===== config.mk =====
export PLATFORM = ihp-sg13g2
export DESIGN_NAME = instr_issue_queue
export DESIGN_NICKNAME = d
export VERILOG_FILES = /design/src/rtl/instr_issue_queue.sv
export SDC_FILE = /design/constraint.sdc
export NUM_CORES = 1
export LEC_CHECK = 0
export ABC_AREA = 1
export BUFFER_PORTS_ARGS = -buffer_cell sg13g2_buf_4
export CAP_MARGIN = 20
export CORE_AREA = 18 18 142 268
export CTS_CLUSTER_DIAMETER = 150
export DETAILED_ROUTE_END_ITERATION = 8
export DIE_AREA = 0 0 160 286
export HOLD_SLACK_MARGIN = 0.08
export PLACE_DENSITY = 0.58
export SLEW_MARGIN = 0
export SYNTH_ARGS = -nofsm -noshare
export SYNTH_HDL_FRONTEND = slang
export SYNTH_SLANG_ARGS = --single-unit
export TNS_END_PERCENT = 30

===== constraint.sdc =====
create_clock -name clk -period 1.2 [get_ports clk]
set_input_delay 0.06 -clock clk [delete_from_list [all_inputs] [get_ports clk]]
set_output_delay 0.06 -clock clk [all_outputs]
set_load 0.05 [all_outputs]

===== src/rtl/instr_issue_queue.sv =====
// Instruction issue queue sitting in front of cpu_top.
// Loader pushes 8-bit instructions into a circular FIFO. The issuer drives one
// instruction at a time and holds it until the CPU reports completion. After a
// completion it drives NOP for at least one cycle before the next issue. A
// watchdog drops an instruction whose completion never arrives and sets a
// sticky error flag.
//
// state | meaning
// IDLE  | nothing in flight, instruction = NOP, issue head if FIFO non-empty
// WAIT  | instruction held on the CPU, waiting for done edge or watchdog expiry
module instr_issue_queue #(
  parameter int         DEPTH   = 8,
  parameter logic [7:0] NOP     = 8'h00,
  parameter int         TIMEOUT = 64
) (
  input  logic       clk,
  input  logic       reset,
  input  logic       in_valid,
  input  logic [7:0] in_data,
  output logic       in_ready,
  output logic [7:0] instruction,
  input  logic       cpu_done,
  output logic       busy,
  output logic       empty,
  output logic       full,
  output logic [7:0] issued_count,
  output logic       timeout_err
);

  localparam int AW = (DEPTH > 1) ? $clog2(DEPTH) : 1;
  localparam int CW = AW + 1;

  typedef enum logic {IDLE, WAIT} state_t;

  logic [7:0]    mem [DEPTH];
  logic [AW-1:0] wr_ptr;
  logic [AW-1:0] rd_ptr;
  logic [CW-1:0] count;
  logic [7:0]    wd;
  logic          done_q;
  state_t        state;

  logic push;
  logic pop;
  logic done_edge;

  // Handshake, pop and completion-edge decode; flags come from registered state.
  always_comb begin
    full      = (count == CW'(DEPTH));
    empty     = (count == '0);
    in_ready  = !full;
    push      = in_valid && in_ready;
    pop       = (state == IDLE) && !empty;
    done_edge = cpu_done && !done_q;
    busy      = (state == WAIT);
  end

  // Storage array; contents are don't-care after reset since pointers restart.
  always_ff @(posedge clk) begin
    if (!reset && push) begin
      mem[wr_ptr] <= in_data;
    end
  end

  // Pointers and occupancy; pointers wrap naturally as DEPTH is a power of two.
  always_ff @(posedge clk) begin
    if (reset) begin
      wr_ptr <= '0;
      rd_ptr <= '0;
      count  <= '0;
    end else begin
      if (push) wr_ptr <= wr_ptr + 1'b1;
      if (pop)  rd_ptr <= rd_ptr + 1'b1;
      count <= count + CW'(push) - CW'(pop);
    end
  end

  // Issue FSM with watchdog; done edge takes priority over a coincident timeout.
  always_ff @(posedge clk) begin
    if (reset) begin
      state        <= IDLE;
      instruction  <= NOP;
      wd           <= '0;
      done_q       <= 1'b0;
      issued_count <= '0;
      timeout_err  <= 1'b0;
    end else begin
      done_q <= cpu_done;
      case (state)
        IDLE: begin
          if (!empty) begin
            instruction <= mem[rd_ptr];
            wd          <= '0;
            state       <= WAIT;
          end else begin
            instruction <= NOP;
          end
        end
        WAIT: begin
          if (done_edge) begin
            instruction  <= NOP;
            issued_count <= issued_count + 8'd1;
            state        <= IDLE;
          end else if (wd == 8'(TIMEOUT - 1)) begin
            instruction <= NOP;
            timeout_err <= 1'b1;
            state       <= IDLE;
          end else begin
            wd <= wd + 8'd1;
          end
        end
        default: begin
          instruction <= NOP;
          state       <= IDLE;
        end
      endcase
    end
  end

endmodule


==> results of run 1 <==
[metrics by stage]
step | setup TNS [ps] | worst slack, ps | hold slack (ps) | instances | cell area (um2)
finish | 0 | 65.6 | 94.3 | 780 | 11600
global route | -180 | -40.5 | 98.0 | 780 | 11600
CTS | 0 | 4.76 | 86.7 | 771 | 11500
detailed placement | -366 | -56.4 | 209 | 740 | 10600
global placement | -232 | -41.2 | 210 | 740 | 10600
floorplan | -72.7 | -48.2 | 150 | 676 | 9820
[routing by layer]
metal	vias to the layer above	wire [um]	part of all wire	GRT usage
Metal5	-	0	0	0
Metal4	0	446	0.025	0.00159
Metal3	62	6420	0.36	0.0699
Metal2	1834	10700	0.61	0.156
Metal1	2259	-	-	-
[synthesized netlist by cell type, drive strengths merged]
cell and count:
dfrbpq 104, tiehi 1, nand3b 1, xnor2 2
inv 37, nor2b 11, xor2 1, nor4 1
nand2b 67, nand3 71, o21ai 69, and2 2
nand2 109, buf 30, a21oi 23, nor3 17
nor2 27
[worst register-to-register path: stages (launching register included)]
cell,delay (ps)
dfrbpq_2,190
nand3_1,120
nor2b_2,80
nand2_2,70
nor2b_2,60
nand3b_1,110
nand2_2,80
nand2_2,70
buf_4,100
nand2_1,40
nand2_1,40
nor2_1,60
[logic make-up (layout without fill, tap and decap cells)]
kind of cell	count (synthesis)	count (layout)	synth area share
buffers and inverters	67	171	0.0528
AO/OA/AOI/OAI	92	92	0.0921
flip-flops	104	104	0.562
XOR/XNOR	3	3	0.00480
AND/OR/NAND/NOR	306	306	0.288
other	1	104	0.000800
[final cells by class]
type	count	area (um2)	share of cell area
repair buffers	109	1260	0.109
multi-input cells	401	3510	0.301
inverters	37	210	0.0181
tie cells	104	755	0.0649
clock inverters	8	43.5	0.00374
flip-flops and latches	104	5110	0.439
clock buffers	17	749	0.0644
[worst max path at each step]
stage                                         to  slack, ps  cells after the start
CTS                          mem[5][6]$_DFFE_PP_          5                      9
finish                        wd[3]$_SDFFE_PP0P_         70                     11
floorplan           issued_count[7]$_SDFFE_PP0P_        -50                      9
global placement             mem[5][5]$_DFFE_PP_        -40                      8
global route                  wd[7]$_SDFFE_PP0P_        -40                     11
detailed placement           mem[5][1]$_DFFE_PP_        -60                      8
[where the power goes]
| group | switching (mW) | internal, mW | total, mW |
|---|---|---|---|
| clock | 1.06 | 2.01 | 3.08 |
| sequential | 0.274 | 5.82 | 6.09 |
| combinational | 1.64 | 1.15 | 2.79 |
| total | 2.98 | 8.98 | 12.0 |
[registers in the layout, summed over array words and instances (netlist names), named ones only]
signal        flops
busy              1
count             4
done_q            1
instruction       8
issued_count      8
mem              64
rd_ptr            3
timeout_err       1
wd                8
wr_ptr            3
[repair_timing]
| item | in CTS | in global routing |
|---|---|---|
| hold buffers | 4 | 0 |
| setup endpoints to repair | 12 | 76 |
| gates resized for setup | 1 | 25 |
| pin swaps | 2 | 9 |
| endpoints found under the hold margin | 11 | 0 |
| setup buffers | 2 | 9 |
| cloned | 0 | 0 |
==> results.sh, run 1 <==
export IMPL_outcome="complete, but fails checks"
export IMPL_violations="max-fanout violations"
export IMPL_netlist_area_leader_share=0.562
export IMPL_r2r_start="wd[2]$_SDFFE_PP0P_"
export IMPL_leakage_nw=1220
export IMPL_grt_pass1_vias=4173
export IMPL_min_path_type="input pin to flip-flop"
export IMPL_track_usage=0.0541
export IMPL_max_clock_freq_mhz=881
export IMPL_grt_pass1_wl_um=27500
export IMPL_synth_seq_cells=104
export IMPL_setup_worst_path_start="wd[2]$_SDFFE_PP0P_"
export IMPL_post_drt_wl_per_cell_um=22.6
export IMPL_arrival_ps=1310
export IMPL_cts_tree="built"
export IMPL_yosysSeqAreaShare=0.562
export IMPL_syn_inst=573
export IMPL_cp_slowest_stage_delay_ps=190
export IMPL_r2r_slack_ps=70
export IMPL_antenna_cells=0
export IMPL_syn_mean_instance_area_um2=15.8
export IMPL_drv_fanout=1
export IMPL_clock_path_buffers=2
export IMPL_nFillCells=1937
export IMPL_reg2reg_depth=11
export IMPL_mostFrequentLayoutCells="tiehi (104), dfrbpq_1 (98), nand2_1 (95)"
export IMPL_finalSetupViolations=0
export IMPL_synth_area_leaders="dfrbpq_1 (56%), nand2_1 (8.0%), nand3_1 (7.1%)"
export IMPL_clk_pin_slew_ps=30
export IMPL_worstMarginPinSlew_ps=237
export IMPL_first_pass_iters=4
export IMPL_yosys_warnings=1
export IMPL_grt_remaining_overflow=0
export IMPL_finalCritPeriodShare=0.945
export IMPL_crit_path_end_kind="flip-flop"
export IMPL_vias=4155
export IMPL_rr_endpoint="wd[3]$_SDFFE_PP0P_"
export IMPL_wl_um=17600
export IMPL_grt_max_degree=17
export IMPL_hold_violations=0
export IMPL_cts_root_buf="buf_8"
export IMPL_dieArea_mm2=0.0458
export IMPL_crit_family="simple AND/OR/NAND/NOR gates"
export IMPL_place_hpwl_um=13500
export IMPL_port_buffers=32
export IMPL_slew_limit_headroom=0.905
export IMPL_drc=0
export IMPL_grt_setup_unrepaired="yes"
export IMPL_timing_critical_path_mode_cell="nand2_2"
export IMPL_antenna_found_initial=0
export IMPL_drt_first_iter_violations=194
export IMPL_powerDensity_mw_per_mm2=1030
export IMPL_postLayoutCoreUtil=0.384
export IMPL_cts_sinks=104
export IMPL_synth_area_mm2=0.00907
export IMPL_critPathKind="flip-flop to flip-flop"
export IMPL_finClkSkew_ps=8.86
export IMPL_cts_buffers=17
export IMPL_htreeDepth=4
export IMPL_power_total_mw=12.0
export IMPL_tap_cells=0
export IMPL_ant_nets=0
export IMPL_critPathLaunchType="flip-flop"
export IMPL_critPathBufInv=1
export IMPL_cp_data_required_time_ps=1370
export IMPL_start_util=0.299
export IMPL_final_max_slew_violation_count=0
export IMPL_final_common_cell="tiehi"
export IMPL_path_cells="nand3_1, nor2b_2, nand2_2, nor2b_2, nand3b_1, nand2_2, nand2_2, buf_4, nand2_1, nand2_1, nor2_1"
export IMPL_routabilityCongestion=0.471
export IMPL_core_area_mm2=0.0303
export IMPL_core_rowCount=65
export IMPL_fin_nets=786
export IMPL_worstPathMaxFanout=7
export IMPL_min_from="in_data[5]"
export IMPL_ys_types=25
export IMPL_synthToLayoutAreaGrowth_pct=28.3
export IMPL_hold_depth=3
export IMPL_io_pins=33
export IMPL_die_x_um=160
export IMPL_yosys_area_top_type="dfrbpq_1"
export IMPL_drt_vias_per_instance=5.33
export IMPL_cap_viol_max_count=0
export IMPL_die_h_um=286
export IMPL_ir_worst_vdd_v=0.126
export IMPL_worst_path_max_delay_cell="dfrbpq_2"
export IMPL_clk_latency_ps=300
export IMPL_hold_path_end="mem[0][5]$_DFFE_PP_"
export IMPL_drive_above_1_share=0.142
export IMPL_min_period_ps=1130
(Power assumes the default switching activity.)
==> run 2, diff against run 1 <==
SETUP_SLACK_MARGIN = 0.15   (was unset)
==> run 2 against run 1 <==
Effect of this change:
- the flow still finishes with violations (max-fanout violations)
- cell area rose by 6.1%
- non-clock buffer count rose by 39
- routed wire length rose by 0.15%
- maximum frequency fell by 4.8%
- clock skew fell by 1.6 ps
- core utilization rose by 2.4 points
- clock-buffer cell count did not move
- die area did not move
==> results.sh, run 2 (synthesized netlist as in run 1, its figures left out) <==
export IMPL_p_sw_frac=0.251
export IMPL_violations="max-fanout violations"
export IMPL_drive_above_1_share=0.215
export IMPL_cp_slowest_stage_delay_ps=190
export IMPL_cts_sinks=104
export IMPL_clk_latency_ps=300
export IMPL_min_period_ps=1190
export IMPL_track_usage=0.0531
export IMPL_min_path_type="input pin to flip-flop"
export IMPL_hold_depth=3
export IMPL_timing_hold_ws_ps=94.6
export IMPL_grt_pass1_wl_um=27200
export IMPL_cap_viol_max_count=0
export IMPL_clock_path_buffers=2
export IMPL_grt_max_degree=17
export IMPL_powerDensity_mw_per_mm2=992
export IMPL_p_switching_mw=3.08
export IMPL_dp_cells=736
export IMPL_ir_worst_vdd_v=0.0258
export IMPL_reg2reg_depth=11
export IMPL_clockPowerShare=0.249
export IMPL_cp_depth=11
export IMPL_wl_metal3_um=6180
export IMPL_cts_root_buf="buf_8"
export IMPL_fin_nets=825
export IMPL_worst_path_max_delay_cell="dfrbpq_2"
export IMPL_largest_reg_flops=64
export IMPL_antenna_cells=0
export IMPL_timing_critical_path_mode_cell="nand2_2"
export IMPL_clk_pin_slew_ps=30
export IMPL_synthToLayoutAreaGrowth_pct=36.2
export IMPL_critPathKind="flip-flop to flip-flop"
export IMPL_finalNonFillerCells=819
export IMPL_dieArea_mm2=0.0458
export IMPL_critPathLaunchType="flip-flop"
export IMPL_finalCritPeriodShare=0.993
export IMPL_max_clock_freq_mhz=839
export IMPL_grt_pass1_vias=4271
export IMPL_drc=0
export IMPL_seqPwrFrac=0.499
export IMPL_leakage_nw=1190
export IMPL_routabilityCongestion=0.464
export IMPL_grt_setup_unrepaired="yes"
export IMPL_io_pins=33
export IMPL_post_drt_wl_per_cell_um=21.5
export IMPL_power_frac_comb=0.252
export IMPL_worstMarginPinSlew_ps=253
export IMPL_port_buffers=32
export IMPL_final_common_cell="tiehi"
export IMPL_intPower_mw=9.17
export IMPL_die_x_um=160
export IMPL_wl_um=17600
export IMPL_core_rowCount=65
export IMPL_finalSetupViolations=0
export IMPL_arrival_ps=1370
export IMPL_htreeDepth=4
export IMPL_finClkSkew_ps=7.25
export IMPL_drt_vias_per_instance=5.17
export IMPL_path_cells="nand3_1, nor2b_2, nand2_2, nor2b_2, nand3b_1, nand2_2, nand2_2, buf_8, nand2_2, nand2_2, nor2_1"
export IMPL_core_area_mm2=0.0303
export IMPL_grt_remaining_overflow=0
export IMPL_place_hpwl_um=12900
export IMPL_wl_metal4_um=489
export IMPL_die_h_um=286
export IMPL_cts_tree="built"
export IMPL_start_util=0.299
export IMPL_first_pass_iters=4
export IMPL_hold_violations=0
export IMPL_vias=4236
export IMPL_drv_fanout=1
export IMPL_tap_cells=0
export IMPL_worstPathMaxFanout=7
export IMPL_slew_limit_headroom=0.899
export IMPL_cp_data_required_time_ps=1380
export IMPL_drt_first_iter_violations=158
export IMPL_final_max_slew_violation_count=0
export IMPL_crit_family="simple AND/OR/NAND/NOR gates"
export IMPL_critPathBufInv=1
export IMPL_wl_metal2_um=11000
export IMPL_antenna_found_initial=0
export IMPL_mostFrequentLayoutCells="tiehi (104), dfrbpq_1 (95), nand2_1 (75)"
export IMPL_outcome="complete, but fails checks"
export IMPL_cts_buffers=17
export IMPL_ant_nets=0
export IMPL_regMostFlops="mem"
export IMPL_crit_path_end_kind="flip-flop"
[run 2: cell types whose count changed in the layout (fill, tap and decap cells not counted), sizes merged]
cell	delta
buf	+33
dlygate4sd3	+6
[run 2: tightest hold or removal path, stage by stage]
cell     delay [ps]
buf_4            60
inv_1           140
o21ai_1         100
[run 2: per-layer routing]
metal   vias to the layer above  global-route usage  share of wire
Metal2                     1838               0.154           0.62
Metal1                     2345                   -              -
Metal5                        -                   0              0
Metal4                        0                   0          0.028
Metal3                       53              0.0694           0.35
[run 2: power by group through the flow]
stage | clock, mW | sequential [mW] | combinational (mW)
after floorplan | 0 | 6.26 | 1.70
after global placement | 0 | 6.15 | 2.71
after detailed placement | 0 | 6.15 | 2.73
after CTS | 3.12 | 6.11 | 2.90
after global routing | 3.23 | 6.18 | 3.42
final | 3.04 | 6.11 | 3.09
[run 2: area by class of cell]
type                       count  area, um2
fill                        1911      18000
sequential                   104       5110
multi-input combinational    401       3690
timing repair buffer         148       1770
tie                          104        755
clock buffer                  17        749
inverter                      37        225
clock inverter                 8       43.5
[run 2: worst paths after layout]
path / from / to / slack, ps
max reg2reg: wd[1]$_SDFFE_PP0P_ / wd[3]$_SDFFE_PP0P_ / 8
min reg2reg: mem[7][0]$_DFFE_PP_ / mem[7][0]$_DFFE_PP_ / 280
max: wd[1]$_SDFFE_PP0P_ / wd[3]$_SDFFE_PP0P_ / 8
min: in_data[4] / mem[4][4]$_DFFE_PP_ / 90
[run 2: per-stage QoR]
stage	total power [mW]	util	setup slack (ps)	TNS (ps)	area, um2
floorplan	7.96	-	65.9	0	9870
global placement	8.85	0.347	-9.15	-9.15	10500
detailed placement	8.88	0.347	-19.2	-24.7	10500
CTS	12.1	0.390	55.8	0	11800
global route	12.8	0.407	-84.6	-682	12300
finish	12.2	0.407	8.35	0	12300
[run 2: timing repair]
| item | CTS | global route |
|---|---|---|
| setup endpoints to repair | 82 | 97 |
| pin swaps | 9 | 16 |
| setup buffers | 37 | 11 |
| resized for setup | 30 | 86 |
| hold buffers | 9 | 1 |
| hold endpoints to repair | 21 | 1 |
==> run 3, diff against run 2 <==
PLACE_DENSITY = unset   (was 0.58)
PLACE_DENSITY_LB_ADDON = 0.3   (was unset)
==> run 3 against run 2 <==
Effect of this change:
- global-route usage down 0.10 points
- via count up 0.99%
- total power up 1.2%
- combinational power up 2%
- final cell count down 0.61%
- the flow still finishes with violations (max-fanout violations)
- die area unchanged
- critical endpoint unchanged
- sequential share of layout area down 0.091 points
- hold slack worse by 3.5 ps
- critical path type unchanged
- core utilization up 0.090 points
- non-clock buffer count down 12
- first-iteration DRC count up 22%
- worst setup slack better by 26 ps
==> results.sh, run 3 (synthesized netlist as in run 1, its figures left out) <==
export IMPL_grt_setup_unrepaired="yes"
export IMPL_worstPathMaxFanout=7
export IMPL_drv_fanout=1
export IMPL_finalSetupViolations=0
export IMPL_final_common_cell="tiehi"
export IMPL_slew_limit_headroom=0.909
export IMPL_tap_cells=0
export IMPL_wl_um=17600
export IMPL_hold_violations=0
export IMPL_powerDensity_mw_per_mm2=1000
export IMPL_ir_worst_vdd_v=0.0154
export IMPL_core_rowCount=65
export IMPL_first_pass_iters=4
export IMPL_min_period_ps=1170
export IMPL_cts_buffers=17
export IMPL_power_total_mw=12.4
export IMPL_final_max_slew_violation_count=0
export IMPL_drc=0
export IMPL_wl_metal4_um=302
export IMPL_core_area_mm2=0.0303
export IMPL_clk_latency_ps=300
export IMPL_critPathKind="flip-flop to flip-flop"
export IMPL_critPathLaunchType="flip-flop"
export IMPL_r2r_slack_ps=30
export IMPL_fin_nets=813
export IMPL_mostFrequentLayoutCells="tiehi (104), dfrbpq_1 (95), nand3_1 (71)"
export IMPL_largest_reg_flops=64
export IMPL_cts_sinks=104
export IMPL_worstMarginPinSlew_ps=228
export IMPL_antenna_cells=0
export IMPL_timing_hold_ws_ps=91.1
export IMPL_track_usage=0.0521
export IMPL_cap_viol_max_count=0
export IMPL_wl_metal2_um=11100
export IMPL_die_h_um=286
export IMPL_finalCritPeriodShare=0.971
export IMPL_cp_data_required_time_ps=1390
export IMPL_vias=4278
export IMPL_violations="max-fanout violations"
export IMPL_postLayoutCoreUtil=0.408
export IMPL_start_util=0.299
export IMPL_outcome="complete, but fails checks"
export IMPL_clock_path_buffers=2
export IMPL_dieArea_mm2=0.0458
export IMPL_cts_tree="built"
export IMPL_crit_path_end_kind="flip-flop"
export IMPL_place_hpwl_um=13100
export IMPL_leakage_nw=1190
export IMPL_drt_vias_per_instance=5.26
export IMPL_grt_max_degree=17
export IMPL_grt_pass1_wl_um=26700
export IMPL_max_clock_freq_mhz=858
export IMPL_clk_pin_slew_ps=30
export IMPL_drt_first_iter_violations=193
export IMPL_grt_remaining_overflow=0
export IMPL_synthToLayoutAreaGrowth_pct=36.5
export IMPL_port_buffers=32
export IMPL_post_drt_wl_per_cell_um=21.6
export IMPL_cts_root_buf="buf_8"
export IMPL_routabilityCongestion=0.469
export IMPL_die_x_um=160
export IMPL_min_path_type="input pin to flip-flop"
export IMPL_htreeDepth=4
export IMPL_regMostFlops="mem"
export IMPL_antenna_found_initial=0
export IMPL_grt_pass1_vias=4232
export IMPL_nFillCells=1916
export IMPL_drive_above_1_share=0.210
export IMPL_finClkSkew_ps=11.9
export IMPL_io_pins=33
export IMPL_arrival_ps=1350
export IMPL_wl_metal3_um=6210
export IMPL_ant_nets=0
run 3: changes by cell type in the layout (fill, tap and decap cells not counted), sizes merged:
cell / previous run / this run
dlygate4sd3: 10 / 5
run 3: where the power goes:
group,total (mW),switching (mW),internal (mW)
logic,3.14,1.78,1.37
registers,6.11,0.290,5.82
clock network,3.14,1.06,2.08
total,12.4,3.12,9.27
run 3: path summary, 6_finish.rpt:
kind	endpoint	cells past startpoint	start
setup reg to reg	wd[3]$_SDFFE_PP0P_	10	wd[2]$_SDFFE_PP0P_
hold / removal	mem[4][3]$_DFFE_PP_	3	in_data[3]
setup / recovery	wd[3]$_SDFFE_PP0P_	10	wd[2]$_SDFFE_PP0P_
hold reg to reg	rd_ptr[2]$_SDFFE_PP0P_	1	rd_ptr[2]$_SDFFE_PP0P_
run 3: what timing repair did:
item / in CTS / in global routing
hold endpoints to repair: 11 / 0
hold buffers: 5 / 0
pin swaps: 11 / 15
setup buffers: 18 / 20
gates resized for setup: 23 / 82
gates cloned: 0 / 0
endpoints found under the setup margin: 86 / 93
run 3: metrics by stage:
| step | setup TNS [ps] | cells | worst slack, ps | cell area [um2] |
|---|---|---|---|---|
| after floorplan | 0 | 676 | 65.9 | 9870 |
| after global placement | 0 | 739 | 4.47 | 10600 |
| after detailed placement | -18.8 | 739 | -13.7 | 10600 |
| after CTS | 0 | 794 | 68.5 | 11700 |
| after global routing | -134 | 814 | -28.3 | 12400 |
| final | 0 | 814 | 34.5 | 12400 |
run 3: per-layer routing:
| layer | up-vias | GRT usage | part of all wire |
|---|---|---|---|
| Metal2 | 1908 | 0.152 | 0.63 |
| Metal3 | 46 | 0.0672 | 0.35 |
| Metal5 | - | 0 | 0 |
| Metal1 | 2324 | - | - |
| Metal4 | 0 | 0 | 0.017 |
run 3: critical path, stage by stage (launching register included):
cell,delay [ps]
dfrbpq_2,190
nand3_1,120
nor2b_2,90
nand2_2,60
nor2b_2,60
nand3b_1,120
nand2_2,80
nand2_2,90
buf_8,110
a21oi_1,90
nor2_2,50
run 3: cell type report:
cell class | count | area [um2] | area share
Multi-Input combinational cell | 401 | 3690 | 0.298
Clock buffer | 24 | 800 | 0.0647
Inverter | 37 | 214 | 0.0173
Clock inverter | 8 | 43.5 | 0.00352
Tie cell | 104 | 755 | 0.0610
Timing Repair Buffer | 136 | 1760 | 0.142
Sequential cell | 104 | 5110 | 0.413
